File: config.mk
export PLATFORM = ihp-sg13g2
export DESIGN_NAME = vc_chain_nre
export DESIGN_NICKNAME = d
export VERILOG_FILES = /design/src/rtl/vc_chain_nre.sv
export SDC_FILE = /design/constraint.sdc
export NUM_CORES = 1
export LEC_CHECK = 0
export ABC_AREA = 1
export BUFFER_PORTS_ARGS = -buffer_cell sg13g2_buf_4
export CORE_MARGIN = 22
export CORE_UTILIZATION = 45
export DETAILED_ROUTE_END_ITERATION = 8
export GPL_TIMING_DRIVEN = 0
export HOLD_SLACK_MARGIN = 0.15
export PLACE_DENSITY = 0.63
export SLEW_MARGIN = 20
export SYNTH_ARGS = -nofsm -noshare
export SYNTH_HDL_FRONTEND = slang
export SYNTH_SLANG_ARGS = --single-unit
File: constraint.sdc
create_clock -name clk -period 1.6 [get_ports clk]
set_input_delay 0.24 -clock clk [delete_from_list [all_inputs] [get_ports clk]]
set_output_delay 0.24 -clock clk [all_outputs]
set_load 0.05 [all_outputs]
File: src/rtl/vc_chain_nre.sv
// Cascade of 4-bit counter digits with run-time code select (binary/BCD/Gray/Johnson).
// Define VC_CHAIN_OVF_EN to build the sticky overflow flag; otherwise ovf is tied low.
module vc_chain_nre #(
    parameter int DIGITS = 4
) (
    input  logic                  clk,
    input  logic                  clr_n,
    input  logic                  ce,
    input  logic                  R,
    input  logic                  L,
    input  logic                  up,
    input  logic [1:0]            mode,
    input  logic [4*DIGITS-1:0]   di,
    output logic [4*DIGITS-1:0]   Q,
    output logic [DIGITS-1:0]     TC,
    output logic                  CEO,
    output logic                  ovf
);

    localparam logic [1:0] MODE_BIN  = 2'b00;
    localparam logic [1:0] MODE_BCD  = 2'b01;
    localparam logic [1:0] MODE_GRAY = 2'b10;
    localparam logic [1:0] MODE_JOHN = 2'b11;

    logic [4*DIGITS-1:0] q_r;
    logic [1:0]          mode_q_r;
    logic [4*DIGITS-1:0] q_nxt_s;
    logic [4*DIGITS-1:0] load_s;
    logic [DIGITS-1:0]   tc_s;
    logic [DIGITS-1:0]   en_s;
    logic                ceo_s;
    logic                mode_chg_s;

    function automatic logic [3:0] gray_to_bin(input logic [3:0] g);
        logic [3:0] b;
        b[3] = g[3];
        b[2] = b[3] ^ g[2];
        b[1] = b[2] ^ g[1];
        b[0] = b[1] ^ g[0];
        return b;
    endfunction

    function automatic logic [3:0] bin_to_gray(input logic [3:0] b);
        return b ^ {1'b0, b[3:1]};
    endfunction

    function automatic logic johnson_legal(input logic [3:0] d);
        case (d)
            4'h0, 4'h1, 4'h3, 4'h7, 4'hF, 4'hE, 4'hC, 4'h8: return 1'b1;
            default:                                       return 1'b0;
        endcase
    endfunction

    function automatic logic [3:0] step_digit(input logic [3:0] d, input logic [1:0] m, input logic u);
        case (m)
            MODE_BIN:  return u ? d + 4'd1 : d - 4'd1;
            MODE_BCD:  return u ? ((d >= 4'd9) ? 4'd0 : d + 4'd1)
                                : ((d == 4'd0) ? 4'd9 : d - 4'd1);
            MODE_GRAY: return bin_to_gray(u ? gray_to_bin(d) + 4'd1 : gray_to_bin(d) - 4'd1);
            MODE_JOHN: return u ? {d[2:0], ~d[3]} : {~d[0], d[3:1]};
            default:   return 4'd0;
        endcase
    endfunction

    function automatic logic is_terminal(input logic [3:0] d, input logic [1:0] m, input logic u);
        if (!u) begin
            return d == 4'h0;
        end else begin
            case (m)
                MODE_BIN:  return d == 4'hF;
                MODE_BCD:  return d == 4'h9;
                MODE_GRAY: return d == 4'h8;
                MODE_JOHN: return d == 4'h8;
                default:   return 1'b0;
            endcase
        end
    endfunction

    function automatic logic [3:0] legalise(input logic [3:0] d, input logic [1:0] m);
        case (m)
            MODE_BCD:  return (d > 4'd9) ? 4'd0 : d;
            MODE_JOHN: return johnson_legal(d) ? d : 4'd0;
            default:   return d;
        endcase
    endfunction

    // Per-digit terminal flags, ripple enables, stepped and load-legalised values
    always_comb begin
        logic carry;
        tc_s    = '0;
        en_s    = '0;
        q_nxt_s = q_r;
        load_s  = '0;
        carry   = ce;
        for (int k = 0; k < DIGITS; k++) begin
            tc_s[k]           = is_terminal(q_r[4*k +: 4], mode, up);
            en_s[k]           = carry;
            carry             = carry & tc_s[k];
            q_nxt_s[4*k +: 4] = en_s[k] ? step_digit(q_r[4*k +: 4], mode, up) : q_r[4*k +: 4];
            load_s[4*k +: 4]  = legalise(di[4*k +: 4], mode);
        end
        ceo_s = carry;
    end

    assign mode_chg_s = (mode != mode_q_r);

    // Counter state and sampled mode; a code switch flushes the digits so no illegal code survives
    always_ff @(posedge clk or negedge clr_n) begin
        if (!clr_n) begin
            q_r      <= '0;
            mode_q_r <= 2'b00;
        end else begin
            mode_q_r <= mode;
            if (R) begin
                q_r <= '0;
            end else if (mode_chg_s) begin
                q_r <= '0;
            end else if (L) begin
                q_r <= load_s;
            end else begin
                q_r <= q_nxt_s;
            end
        end
    end

`ifdef VC_CHAIN_OVF_EN
    logic ovf_r;

    // Sticky overflow: any clearing event on the same edge beats a set
    always_ff @(posedge clk or negedge clr_n) begin
        if (!clr_n) begin
            ovf_r <= 1'b0;
        end else if (R || L || mode_chg_s) begin
            ovf_r <= 1'b0;
        end else if (ceo_s) begin
            ovf_r <= 1'b1;
        end else begin
            ovf_r <= ovf_r;
        end
    end

    assign ovf = ovf_r;
`else
    assign ovf = 1'b0;
`endif

    assign Q   = q_r;
    assign TC  = tc_s;
    assign CEO = ceo_s;

endmodule

=== After elaboration in Yosys (flattened, before gate mapping) ===
Memory sizes are Yosys's and may differ from the RTL's.
Cells that the tools add are included.

* Multiplexer cells: 59
* Equal/unequal tests: 16
* Reductions and logical operators: 10
* $lt $le $gt $ge: 8
* Add/sub/neg operators: 16
* Bitwise logic cells: 28

{| class="wikitable"
|+ Operator list
! cell !! count
|-
| $mux W4 || 36
|-
| $pmux W4 S4 || 4
|-
| $eq A4 B4 Y1 const B || 12
|-
| $mux W16 || 3
|-
| $add A4 B1 Y4 const B || 8
|-
| $pmux W4 S2 || 4
|-
| $sub A4 B1 Y4 const B || 8
|-
| $ge A4 B4 Y1 const B || 4
|-
| $gt A4 B4 Y1 const B || 4
|-
| $logic_not A4 Y1 || 4
|-
| $reduce_bool A4 Y1 || 4
|-
| $xor A4 B3 Y4 || 4
|-
| $pmux W1 S3 || 4
|-
| $xor A1 B1 Y1 || 12
|-
| $mux W1 || 8
|-
| $not A1 Y1 || 8
|-
| $and A1 B1 Y1 || 4
|-
| $eq A2 B2 Y1 const B || 2
|-
| $eq A2 B1 Y1 const B || 1
|-
| $logic_not A2 Y1 || 1
|-
| $ne A2 B2 Y1 || 1
|-
| $reduce_or A2 Y1 || 1
|}

* Memories kept: 4
* Logic and storage cells: 146
* Bits in registers: 18
* Bits of input ports: 24
* ROM bits: 64

{| class="wikitable"
|+ Memories
! memory !! words !! bits a word !! rd ports !! clocked after memory_dff !! write ports !! line !! source
|-
| (name not given) || 16 || 1 || 1 || 0 || 0 || 48 || <nowiki>case (d)</nowiki>
|-
| (name not given) || 16 || 1 || 1 || 0 || 0 || 48 ||
|-
| (name not given) || 16 || 1 || 1 || 0 || 0 || 48 ||
|-
| (name not given) || 16 || 1 || 1 || 0 || 0 || 48 ||
|}

=== Logic depth before layout (Yosys ltp) ===
Gate-level depths: netlist of run 1.

* Depth after elaboration: 11
* Depth in mapped cells: 14
* Mapped depth without buffers: 13

=== Least setup slack after synthesis of run 1 ===
No wires, ideal clock.

* Kind: register to output
* Start point: register q_r[13], in the netlist Q[13]
* End point: output CEO
* Setup slack: -0.294 ns
* Arrival: 1.654 ns
* Data required time: 1.360 ns
* Buffers on the path: 1
* Cell stages (with the launch flop): 8
* Path through: dfrbpq_1 > buf_1 > nor2_2 > nand2_1 > inv_1 > nand2_1 > o21ai_1 > nor2b_1

* Cells in the longest elaborated chain, start to end: 4
* Elaborated cells between the ends (all ways): 7
* Those cells by class: eq/ne (3); mux (2); bitwise (1); reduce/logical (1)

{| class="wikitable"
|+ RTL lines
! what !! line !! source
|-
| start: declaration || 25 || <nowiki>logic [4*DIGITS-1:0] q_r;</nowiki>
|-
| start signal: assignment || 119 || <nowiki>q_r <= load_s;</nowiki>
|-
| start signal: assignment || 121 || <nowiki>q_r <= q_nxt_s;</nowiki>
|-
| $eq A4 B4 Y1 (on tied branches) || - ||
|-
| $pmux W1 S3 || 69 || <nowiki>case (m)</nowiki>
|-
| $mux W1 (*) || 66 || <nowiki>if (!u) begin</nowiki>
|-
| net TC[3] || 15 || <nowiki>output logic [DIGITS-1:0] TC,</nowiki>
|-
| $and A1 B1 Y1 (*) || 98 || <nowiki>carry = carry & tc_s[k];</nowiki>
|-
| end: declaration || 16 || <nowiki>output logic CEO,</nowiki>
|}

The timed path passes the listed nets; every way through them passes the cells marked *.

=== Worst setup path in the final report of run 1 ===
* Start point: register q_r[12], in the netlist Q[12]
* End point: output CEO

* Cells in the longest elaborated chain, start to end: 4
* Elaborated cells between the ends (all ways): 7
* Those cells by class: eq/ne (3); mux (2); bitwise (1); reduce/logical (1)

{| class="wikitable"
|+ RTL lines
! what !! line
|-
| $eq A4 B4 Y1 (on tied branches) || -
|-
| $pmux W1 S3 || 69
|-
| $mux W1 (*) || 66
|-
| $and A1 B1 Y1 (*) || 98
|}

Every way passes the cells marked *; elsewhere a longest branch is shown, timed or not.

==> summary.txt, run 1 <==
Timing
  – RSZ-0062 raised after global routing: true
  – Minimum hold slack: ~250 ps
  – Max-fanout violation count: 0
  – Final hold vios: 0
  – TNS Setup: 0 ps
  – Final setup viols: 0
  – Worst-margin pin slew: 255 ps
  – Worst Skew: 8.23 ps
  – Period utilization: 0.976
  – Min Tclk post-route: ~1600 ps
  – Fmax: 0.640 GHz
  – Pins over their slew limit: 0
  – Rel. slew slack: 0.898

Logic synthesis
  – Post-synthesis sequential area ratio: 0.171
  – #FFs+latches synth: 18
  – Synth warnings: 1
  – Commonest register cell after synthesis: dfrbpq_1
  – Synth Cell Area: 0.00517 mm2
  – Mapped Cells: around 530
  – Mean Syn Cell Area: around 9.7 um2
  – Mapped Nets: 555
  – Synth cell types: 28

Routing
  – Final ANT Viol Nets: 0
  – Routed length on Metal2: approximately 6900 um
  – Drt via density: 5.86
  – Metal3 WL: about 6300 um
  – Wire per inst: 23.3 um
  – Drt pass-1 iters: 4
  – DRT iter0 DRCs: 271
  – DR DRC count: 0
  – DRT Wirelength: about 15,000 um
  – Metal4 wire len: around 1300 um
  – Vias: between 3k and 4k

Global route
  – GRT Max-Usage Layer: Metal2
  – Metal2 usage: 0.213
  – GRT Total Usage: 0.0874
  – Grt total ovfl: 0
  – Antenna violations before repair: 0
  – Metal3 global-route usage: 0.141
  – Vias in the first global route: around 3.6k
  – Grt Metal4 use: 0.00520
  – First-pass GRT wire length: ~22,000 um
  – Largest net degree at the start of global routing: 9

Clock tree
  – CTS Buf Count: 5
  – Clock sinks: 18
  – Reg clk slew, reported paths: 40 ps
  – Clock insertion delay at the later pin of the skew report: about 190 ps
  – Root Driver: buf_4
  – CTS H-tree lvls: 2
  – Clk buf depth: 2
  – CTS tree: done

Floorplan
  – Die Ht: 151 um
  – Starting Density: 0.456
  – Tapcells: 0
  – CORE AREA: around 0.011 mm2
  – Die area: 0.0228 mm2
  – I/O pins: 46
  – Die X: between 150 and 200 um
  – FP Rows: 28

Power and ir drop
  – Gate power share: 0.425
  – Clock power frac: 0.160
  – Switching share of total power: 0.342
  – Seq pwr share: 0.415
  – NetSw: between 500 and 600 uW
  – Leak Pwr: about 330 nW
  – Tot Pwr: 1.57 mW
  – P_int: approximately 1.0 mW
  – PD cells: between 200 and 250 mW/mm2
  – Worst VDD drop: 0.00455 V

Cells and area
  – Final #Nets: about 660
  – Commonest non-fill, non-tap cell in the layout: nand2_1
  – Ant. Diodes: 0
  – Most frequent cells in the layout: 169 x nand2_1, 55 x buf_4, 49 x a21oi_1, 47 x nand3_1, 45 x inv_1
  – Fillers: 723
  – Layout cell share with drive strength beyond 1: 0.209
  – Cell area after layout: about 0.0065 mm2
  – Area growth syn-to-layout: 25.6%

Job
  – Max Cap Viol: 0

Worst setup path
  – Worst R2R Start: Q[0]
  – Critical path type: reg2out
  – Crit path DAT: 1320 ps
  – CP Capture Type: output pin
  – R2R setup slack: 100 ps
  – Worst r2r path cells: 15
  – Crit path from: Q[12]
  – Worst setup SP type: flip-flop
  – RR Endpoint: Q[11]
  – Worst Path Required: around 1400 ps
  – Capture point of the worst path: CEO
  – CP max FO: 8

Min path
  – Hold Crit Class: in2async

Placed design
  – Dpl cell area: ~0.006 mm2
  – Routability cong.: 0.509
  – IO Port Bufs: 42
  – HPWL Detailed: 11,400 um

Status
  – Status: finished, final reports clean
## registers in the layout, indices dropped and copies added (netlist names)
signal / count
Q: 16
mode_q_r: 2
## metrics by stage
step                      cells  worst slack [ps]  utilization
after floorplan             531             -50.5            -
after global placement      573              6.08        0.515
after detailed placement    598              -494        0.531
after CTS                   625              7.69        0.559
after global routing        632             -63.9        0.573
final                       632              38.2        0.573
## per-layer routing
| metal | vias to the layer above | share of wire |
|---|---|---|
| Metal5 | - | 0.013 |
| Metal4 | 13 | 0.086 |
| Metal3 | 170 | 0.43 |
| Metal2 | 1629 | 0.47 |
| Metal1 | 1894 | - |
## what timing repair did
| item | 4_1_cts | 5_1_grt |
|---|---|---|
| setup buffers | 17 | 10 |
| setup endpoints to repair | 17 | 15 |
| pin swaps | 7 | 7 |
| endpoints found under the hold margin | 2 | 0 |
| resized for setup | 23 | 28 |
| hold buffers | 2 | 0 |
## cell usage after synthesis (2+ instances only)
cell / n / area, um2
nand4_1: 2 / 21.8
inv_1: 51 / 278
buf_1: 12 / 87.1
nand3b_1: 4 / 50.8
nor2_2: 9 / 98.0
nor2b_1: 12 / 109
xor2_1: 3 / 43.5
o21ai_1: 33 / 299
buf_8: 2 / 47.2
buf_4: 6 / 87.1
dfrbpq_1: 18 / 882
nand3_1: 47 / 426
nor3_1: 6 / 54.4
buf_2: 12 / 109
nor2_1: 44 / 319
nand2_1: 176 / 1280
a22oi_1: 4 / 43.4
xnor2_1: 17 / 247
nand2b_1: 9 / 81.6
inv_2: 2 / 14.5
a21oi_1: 49 / 445
nand2_2: 7 / 76.2
## critical path: stages (launching register included)
cell and delay [ps]:
dfrbpq_2 200, buf_8 70, buf_4 100, nand2_1 70
inv_1 80, nand2_2 60, a21oi_1 70, o21ai_1 80
nand2_1 50, nand2_1 50, o21ai_1 60, nor2b_2 150
buf_8 100
## cell families after synthesis
logic type / count (synthesis) / synth area share
AND/OR/NAND/NOR: 318 / 0.492
AO/OA/AOI/OAI: 88 / 0.158
buffers and inverters: 86 / 0.123
XOR/XNOR: 20 / 0.0562
flip-flops: 18 / 0.171
other: 1 / 0.00140
## power groups by stage
stage                     Clock, mW  Combinational [mW]  Sequential (mW)
final                         0.251               0.666            0.651
after global routing          0.279               0.725            0.652
after CTS                     0.261               0.639            0.646
after detailed placement          0               0.601            0.655
after global placement            0               0.583            0.653
after floorplan                   0               0.372            0.688
## how the worst min path moves through the flow
stage	from	end	slack [ps]	cells after the start
6_report	clr_n	Q[9]	250	1
5_1_grt	clr_n	Q[9]	250	1
4_1_cts	clr_n	Q[9]	260	1
3_5_place_dp	mode[1]	mode_q_r[1]	340	1
3_3_place_gp	mode[1]	mode_q_r[1]	340	1
2_1_floorplan	mode[0]	mode_q_r[0]	270	0
## layout make-up
class / count / area (um2) / share of cell area
multi-input combinational: 426 / 3690 / 0.569
timing repair buffer: 96 / 1150 / 0.178
sequential: 18 / 889 / 0.137
buffer: 29 / 334 / 0.0514
inverter: 54 / 325 / 0.0500
clock buffer: 6 / 79.8 / 0.0123
clock inverter: 2 / 10.9 / 0.00168
tie: 1 / 7.26 / 0.00112
No activity file was read; power rests on OpenSTA's default activity.
==> run 2: changes to the inputs <==
--- a/config.mk
+++ b/config.mk
@@ -7,12 +7,14 @@
 export LEC_CHECK = 0
 export ABC_AREA = 1
 export BUFFER_PORTS_ARGS = -buffer_cell sg13g2_buf_4
+export CELL_PAD_IN_SITES_DETAIL_PLACEMENT = 2
+export CELL_PAD_IN_SITES_GLOBAL_PLACEMENT = 2
 export CORE_MARGIN = 22
-export CORE_UTILIZATION = 45
+export CORE_UTILIZATION = 33
 export DETAILED_ROUTE_END_ITERATION = 8
 export GPL_TIMING_DRIVEN = 0
 export HOLD_SLACK_MARGIN = 0.15
-export PLACE_DENSITY = 0.63
+export PLACE_DENSITY = 0.81
 export SLEW_MARGIN = 20
 export SYNTH_ARGS = -nofsm -noshare
 export SYNTH_HDL_FRONTEND = slang
==> summary.txt, run 2 (synthesized netlist as in run 1, its figures left out) <==
Cells and area
  – Number of flip-flops in the largest register: 16
  – Commonest non-fill, non-tap cell in the layout: nand2_1
  – Final #Nets: about 680
  – Ant. Diodes: 0
  – Layout cell share with drive strength beyond 1: 0.219
  – Most frequent cells in the layout: 167 x nand2_1, 55 x buf_4, 55 x buf_1, 48 x a21oi_1, 47 x nand3_1
  – Fillers: roughly 1.1k
  – Area growth syn-to-layout: 29.4%
  – Cell area after layout: 0.00668 mm2

Timing
  – Worst Skew: around 10 ps
  – Max-fanout violation count: 0
  – Rel. slew slack: 0.883
  – Minimum hold slack: about 230 ps
  – Worst-margin pin slew: roughly 290 ps
  – Min Tclk post-route: ~1700 ps
  – Period utilization: 1.03
  – Final hold vios: 0
  – Fmax: 0.604 GHz
  – RSZ-0062 raised after global routing: true
  – Pins over their slew limit: 0
  – Final setup viols: 3
  – Worst setup margin: -54.5 ps

Clock tree
  – Reg clk slew, reported paths: 50 ps
  – CTS Buf Count: 5
  – Clock insertion delay at the later pin of the skew report: about 200 ps
  – Clk buf depth: 2
  – CTS H-tree lvls: 2
  – CTS tree: done
  – Clock sinks: 18
  – Root Driver: buf_4

Worst setup path
  – Worst path cell trace: buf_1, buf_1, buf_1, buf_1, buf_1, buf_1, buf_1, buf_1, buf_1, buf_1, buf_1, buf_1, buf_1, buf_2, buf_8
  – CP Capture Type: output pin
  – Worst setup SP type: flip-flop
  – Crit path DAT: 1410 ps
  – CP Buf/Inv Count: 15
  – Critical path type: reg2out
  – CP max stage delay: about 200 ps
  – CP max FO: 2
  – Critical path's top delay family: buffers and inverters
  – Most frequent cell on the critical path: buf_1
  – Worst Path Required: 1360 ps
  – CP max stage cell: dfrbpq_2

Routing
  – Final ANT Viol Nets: 0
  – DR DRC count: 0
  – DRT iter0 DRCs: 191
  – Drt pass-1 iters: 4
  – Drt via density: between 5 and 6
  – Wire per inst: between 20 and 30 um
  – DRT Wirelength: roughly 19,000 um
  – Vias: around 3.8k

Power and ir drop
  – PD cells: between 200 and 250 mW/mm2
  – P_int: approximately 1.0 mW
  – Leak Pwr: about 540 nW
  – Switching share of total power: 0.366
  – Worst VDD drop: roughly 0.0063 V
  – Clock power frac: 0.161
  – NetSw: 604 uW
  – Seq pwr share: 0.392
  – Tot Pwr: 1.65 mW
  – Gate power share: 0.447

Placed design
  – Dpl cell area: 0.00601 mm2
  – Pre-CTS WS: -594 ps
  – Routability cong.: 0.510
  – IO Port Bufs: 42
  – HPWL Detailed: roughly 15,000 um

Min path
  – Hold Crit Class: in2async

Status
  – Violated checks: negative setup slack
  – Status: finished with violations

Floorplan
  – Die area: ~0.029 mm2
  – Die X: approximately 170 um
  – Tapcells: 0
  – CORE AREA: 0.0151 mm2
  – I/O pins: 46
  – Starting Density: 0.342
  – FP Rows: 32
  – Die Ht: ~170 um

Global route
  – Vias in the first global route: between 3k and 4k
  – Antenna violations before repair: 0
  – First-pass GRT wire length: slightly below 30,000 um
  – Largest net degree at the start of global routing: 9
  – GRT Total Usage: 0.0891
  – Grt total ovfl: 0

Job
  – Max Cap Viol: 0
[run 2: stage by stage]
stage / utilization / TNS, ps / cells
floorplan: - / -50.5 / 531
global placement: 0.386 / -189 / 573
global route: 0.443 / -408 / 653
detailed placement: 0.398 / -7990 / 598
CTS: 0.425 / 0 / 630
finish: 0.443 / -113 / 653
[run 2: worst reg2reg max path, stage by stage, from the launching register on]
cell and delay [ps]:
dfrbpq_2 200, buf_8 80, buf_16 70, nor2_2 80, nand2_2 80, nor2_2 90, buf_1 80, buf_1 80
buf_1 80, buf_1 80, buf_2 90, o21ai_1 80, nand2_1 50, nand3_1 100, nand3_1 70, nand2_1 60
[run 2: layout make-up]
type	instances	area, um2	share of cell area
Sequential cell	18	891	0.133
Tie cell	1	7.26	0.00109
Timing Repair Buffer	115	1290	0.194
Clock inverter	2	10.9	0.00163
Clock buffer	5	72.6	0.0109
Multi-Input combinational cell	426	3710	0.554
Buffer	32	379	0.0567
Inverter	54	325	0.0486
[run 2: final timing paths]
kind,depth (start not counted),end,slack (ps),startpoint
max,15,Q[0],-50,Q[0]
min,1,Q[8],230,clr_n
max reg2reg,15,Q[1],100,Q[0]
min reg2reg,3,Q[12],380,Q[12]
max in group asynchronous,2,Q[1],1010,clr_n
min in group clk,4,Q[2],290,ce
[run 2: metal layers]
layer | part of all wire | vias to the layer above | global-route usage | wire length, um
Metal2 | 0.55 | 1823 | 0.229 | 10500
Metal4 | 0.024 | 2 | 0.00158 | 460
Metal3 | 0.43 | 61 | 0.137 | 8200
Metal5 | 0.0026 | - | 0 | 50
Metal1 | - | 1941 | - | -
[run 2: power by group through the flow]
stage          logic [mW]  registers, mW  clock network (mW)
3_3_place_gp        0.595          0.653                   0
6_report            0.737          0.647               0.265
2_1_floorplan       0.372          0.688                   0
4_1_cts             0.692          0.645               0.269
5_1_grt             0.800          0.648               0.288
3_5_place_dp        0.636          0.654                   0
[run 2: what timing repair did]
| action | in CTS | in global routing |
|---|---|---|
| setup buffers | 23 | 26 |
| pin swaps | 10 | 7 |
| endpoints found under the setup margin | 20 | 15 |
| gates resized for setup | 39 | 22 |
| hold endpoints to repair | 2 | 0 |
| hold buffers | 2 | 0 |
==> run 3: changes to the inputs <==
--- a/config.mk
+++ b/config.mk
@@ -5,16 +5,16 @@
 export SDC_FILE = /design/constraint.sdc
 export NUM_CORES = 1
 export LEC_CHECK = 0
-export ABC_AREA = 1
+export ABC_AREA = 0
 export BUFFER_PORTS_ARGS = -buffer_cell sg13g2_buf_4
 export CELL_PAD_IN_SITES_DETAIL_PLACEMENT = 2
 export CELL_PAD_IN_SITES_GLOBAL_PLACEMENT = 2
 export CORE_MARGIN = 22
-export CORE_UTILIZATION = 33
+export CORE_UTILIZATION = 36
 export DETAILED_ROUTE_END_ITERATION = 8
 export GPL_TIMING_DRIVEN = 0
 export HOLD_SLACK_MARGIN = 0.15
-export PLACE_DENSITY = 0.81
+export PLACE_DENSITY = 0.83
 export SLEW_MARGIN = 20
 export SYNTH_ARGS = -nofsm -noshare
 export SYNTH_HDL_FRONTEND = slang
==> summary.txt, run 3 <==
Status
  – Status: finished with violations
  – Violated checks: negative setup slack

Job
  – Max Cap Viol: 0

Clock tree
  – Clock insertion delay at the later pin of the skew report: ~210 ps
  – Clk buf depth: 2
  – Clock sinks: 18
  – Root Driver: buf_4
  – CTS tree: done
  – Reg clk slew, reported paths: 50 ps
  – CTS H-tree lvls: 2
  – CTS Buf Count: 5

Cells and area
  – Final core occ: 0.513
  – Layout cell share with drive strength beyond 1: 0.237
  – Area growth syn-to-layout: 40.1%
  – Final #Nets: 694
  – Cell area after layout: around 0.0081 mm2
  – Number of flip-flops in the largest register: 16
  – Fillers: about 1.1k
  – Most frequent cells in the layout: 81 x buf_1, 62 x o21ai_1, 54 x a21oi_1, 45 x nor2_1, 45 x buf_4
  – Ant. Diodes: 0
  – Commonest non-fill, non-tap cell in the layout: buf_1

Routing
  – DRT iter0 DRCs: 554
  – Metal3 WL: approximately 12,000 um
  – Metal4 wire len: ~3500 um
  – Top sig layer: Metal5
  – Routed length on Metal2: between 10,000 and 15,000 um
  – Vias: 5,227
  – Drt via density: 7.80
  – Drt pass-1 iters: 5
  – Final ANT Viol Nets: 0
  – DRT Wirelength: 30,400 um
  – DR DRC count: 0
  – Wire per inst: approximately 45 um

Min path
  – Hold Crit Class: in2reg
  – Hold Startpoint: di[8]
  – Cell depth of the worst min-delay path: 3
  – Hold path endpoint: Q[8]

Logic synthesis
  – Post-synthesis sequential area ratio: 0.152
  – Yosys top cell by area: dfrbpq_1
  – #FFs+latches synth: 18
  – Synth top area share: 0.152
  – Synth warnings: 1
  – Synth Cell Area: roughly 0.0058 mm2
  – Synth cell types: 35
  – Mean Syn Cell Area: between 10 and 15 um2
  – Post-synth top cells: 62 x o21ai_1, 58 x a21oi_1, 47 x nor2_1
  – Top post-synthesis cells by area: dfrbpq_1 15%, o21ai_1 9.7%, a21oi_1 9.1%, nor2_1 5.9%, nand2_1 5.8%
  – Mapped Cells: about 530
  – Mapped Nets: ~560
  – Most common cell in the netlist: o21ai_1
  – Commonest register cell after synthesis: dfrbpq_1

Floorplan
  – Die area: about 0.029 mm2
  – CORE AREA: ~0.016 mm2
  – Die X: ~170 um
  – Starting Density: 0.367
  – FP Rows: 33
  – I/O pins: between 40 and 50
  – Die Ht: 171 um
  – Tapcells: 0

Timing
  – Max-fanout violation count: 0
  – RSZ-0062 raised after global routing: true
  – Period utilization: 1.11
  – Rel. slew slack: 0.864
  – Min Tclk post-route: about 1800 ps
  – Worst Skew: between 7 and 8 ps
  – Pins over their slew limit: 0
  – Final hold vios: 0
  – Worst-margin pin slew: between 300 and 400 ps
  – Final setup viols: 8
  – Fmax: 0.564 GHz
  – Worst setup margin: -173 ps

Worst setup path
  – RR Endpoint: Q[11]
  – Crit path DAT: around 1500 ps
  – Worst setup SP type: flip-flop
  – Worst r2r path cells: 13
  – Critical path type: reg2out
  – CP Capture Type: output pin
  – Worst R2R Start: Q[1]
  – Worst Path Required: between 1000 and 1500 ps
  – R2R setup slack: -40 ps
  – Crit path from: Q[9]
  – CP max FO: 6

Global route
  – Grt total ovfl: 0
  – First-pass GRT wire length: 39,800 um
  – Vias in the first global route: just under 5k
  – Antenna violations before repair: 0
  – Largest net degree at the start of global routing: 9
  – GRT Total Usage: 0.125

Placed design
  – Routability cong.: roughly 0.52
  – HPWL Detailed: 18,600 um
  – Dpl cell area: 0.00674 mm2
  – IO Port Bufs: 37

Power and ir drop
  – Leak Pwr: 532 nW
  – Worst VDD drop: 0.00343 V
  – PD cells: between 200 and 250 mW/mm2
  – Tot Pwr: around 1.8 mW
-- run 3: cell types whose count changed after synthesis, sizes merged, moves of 17 or more --
cell / delta
o21ai: +29
nand3: -17
a221oi: +20
nand2: -136
inv: -37
or2: +17
buf: +32
-- run 3: power breakdown --
| part | internal (mW) | switching, mW | total, mW |
|---|---|---|---|
| registers | 0.632 | 0.0130 | 0.645 |
| logic | 0.364 | 0.510 | 0.875 |
| clock network | 0.119 | 0.146 | 0.266 |
-- run 3: worst max path at each step --
stage | end | slack (ps) | depth (start not counted)
2_1_floorplan | Q[15] | -150 | 10
3_3_place_gp | CEO | -330 | 11
3_5_place_dp | CEO | -1220 | 15
4_1_cts | CEO | 0.5 | 9
5_1_grt | CEO | -230 | 10
6_report | CEO | -170 | 10
-- run 3: repair_timing --
action                                 4_1_cts  5_1_grt
setup endpoints to repair                   21       16
pin swaps                                   16       20
hold buffers                                 1        1
resized for setup                          116       34
endpoints found under the hold margin        1        1
setup buffers                               27       26
-- run 3: cell type report --
type	count	area (um2)	area share
Multi-Input combinational cell	433	4360	0.537
Timing Repair Buffer	139	1880	0.231
Sequential cell	18	902	0.111
Buffer	55	780	0.0962
Inverter	17	103	0.0127
Clock buffer	5	72.6	0.00894
Clock inverter	2	10.9	0.00134
Tie cell	1	7.26	0.000894
-- run 3: per-stage QoR --
| step | std cells | hold WS, ps | setup WS, ps | TNS (ps) |
|---|---|---|---|---|
| 5_1_grt | 670 | 218 | -228 | -1130 |
| 2_1_floorplan | 533 | 272 | -154 | -679 |
| 4_1_cts | 646 | 154 | 0.500 | 0 |
| 3_5_place_dp | 618 | 335 | -1220 | -15630 |
| 3_3_place_gp | 570 | 335 | -332 | -2000 |
| 6_report | 670 | 222 | -173 | -305 |
-- run 3: cells by family (layout without fill, tap and decap cells) --
kind of cell / after synthesis / after routing / synth area share
other: 1 / 1 / 0.00125
xor gates and xnor gates: 18 / 18 / 0.0451
buffers and inverters: 81 / 218 / 0.114
DFF: 18 / 18 / 0.152
AOI/OAI and AO/OA: 168 / 168 / 0.294
muxes: 12 / 12 / 0.0376
and+or+nand+nor: 235 / 235 / 0.356
-- run 3: worst max-delay path, cell delays in order (launching register included) --
cell,delay [ps]
dfrbpq_2,210
buf_8,80
or2_1,120
mux2_1,120
o21ai_1,120
a22oi_1,100
buf_4,120
inv_4,30
nand4_1,180
nor2b_2,110
buf_8,110
-- run 3: per-layer routing --
metal / GRT usage / vias to the layer above
Metal2: 0.332 / 2619
Metal4: 0.00723 / 10
Metal5: 0 / -
Metal3: 0.179 / 434
Metal1: - / 2164
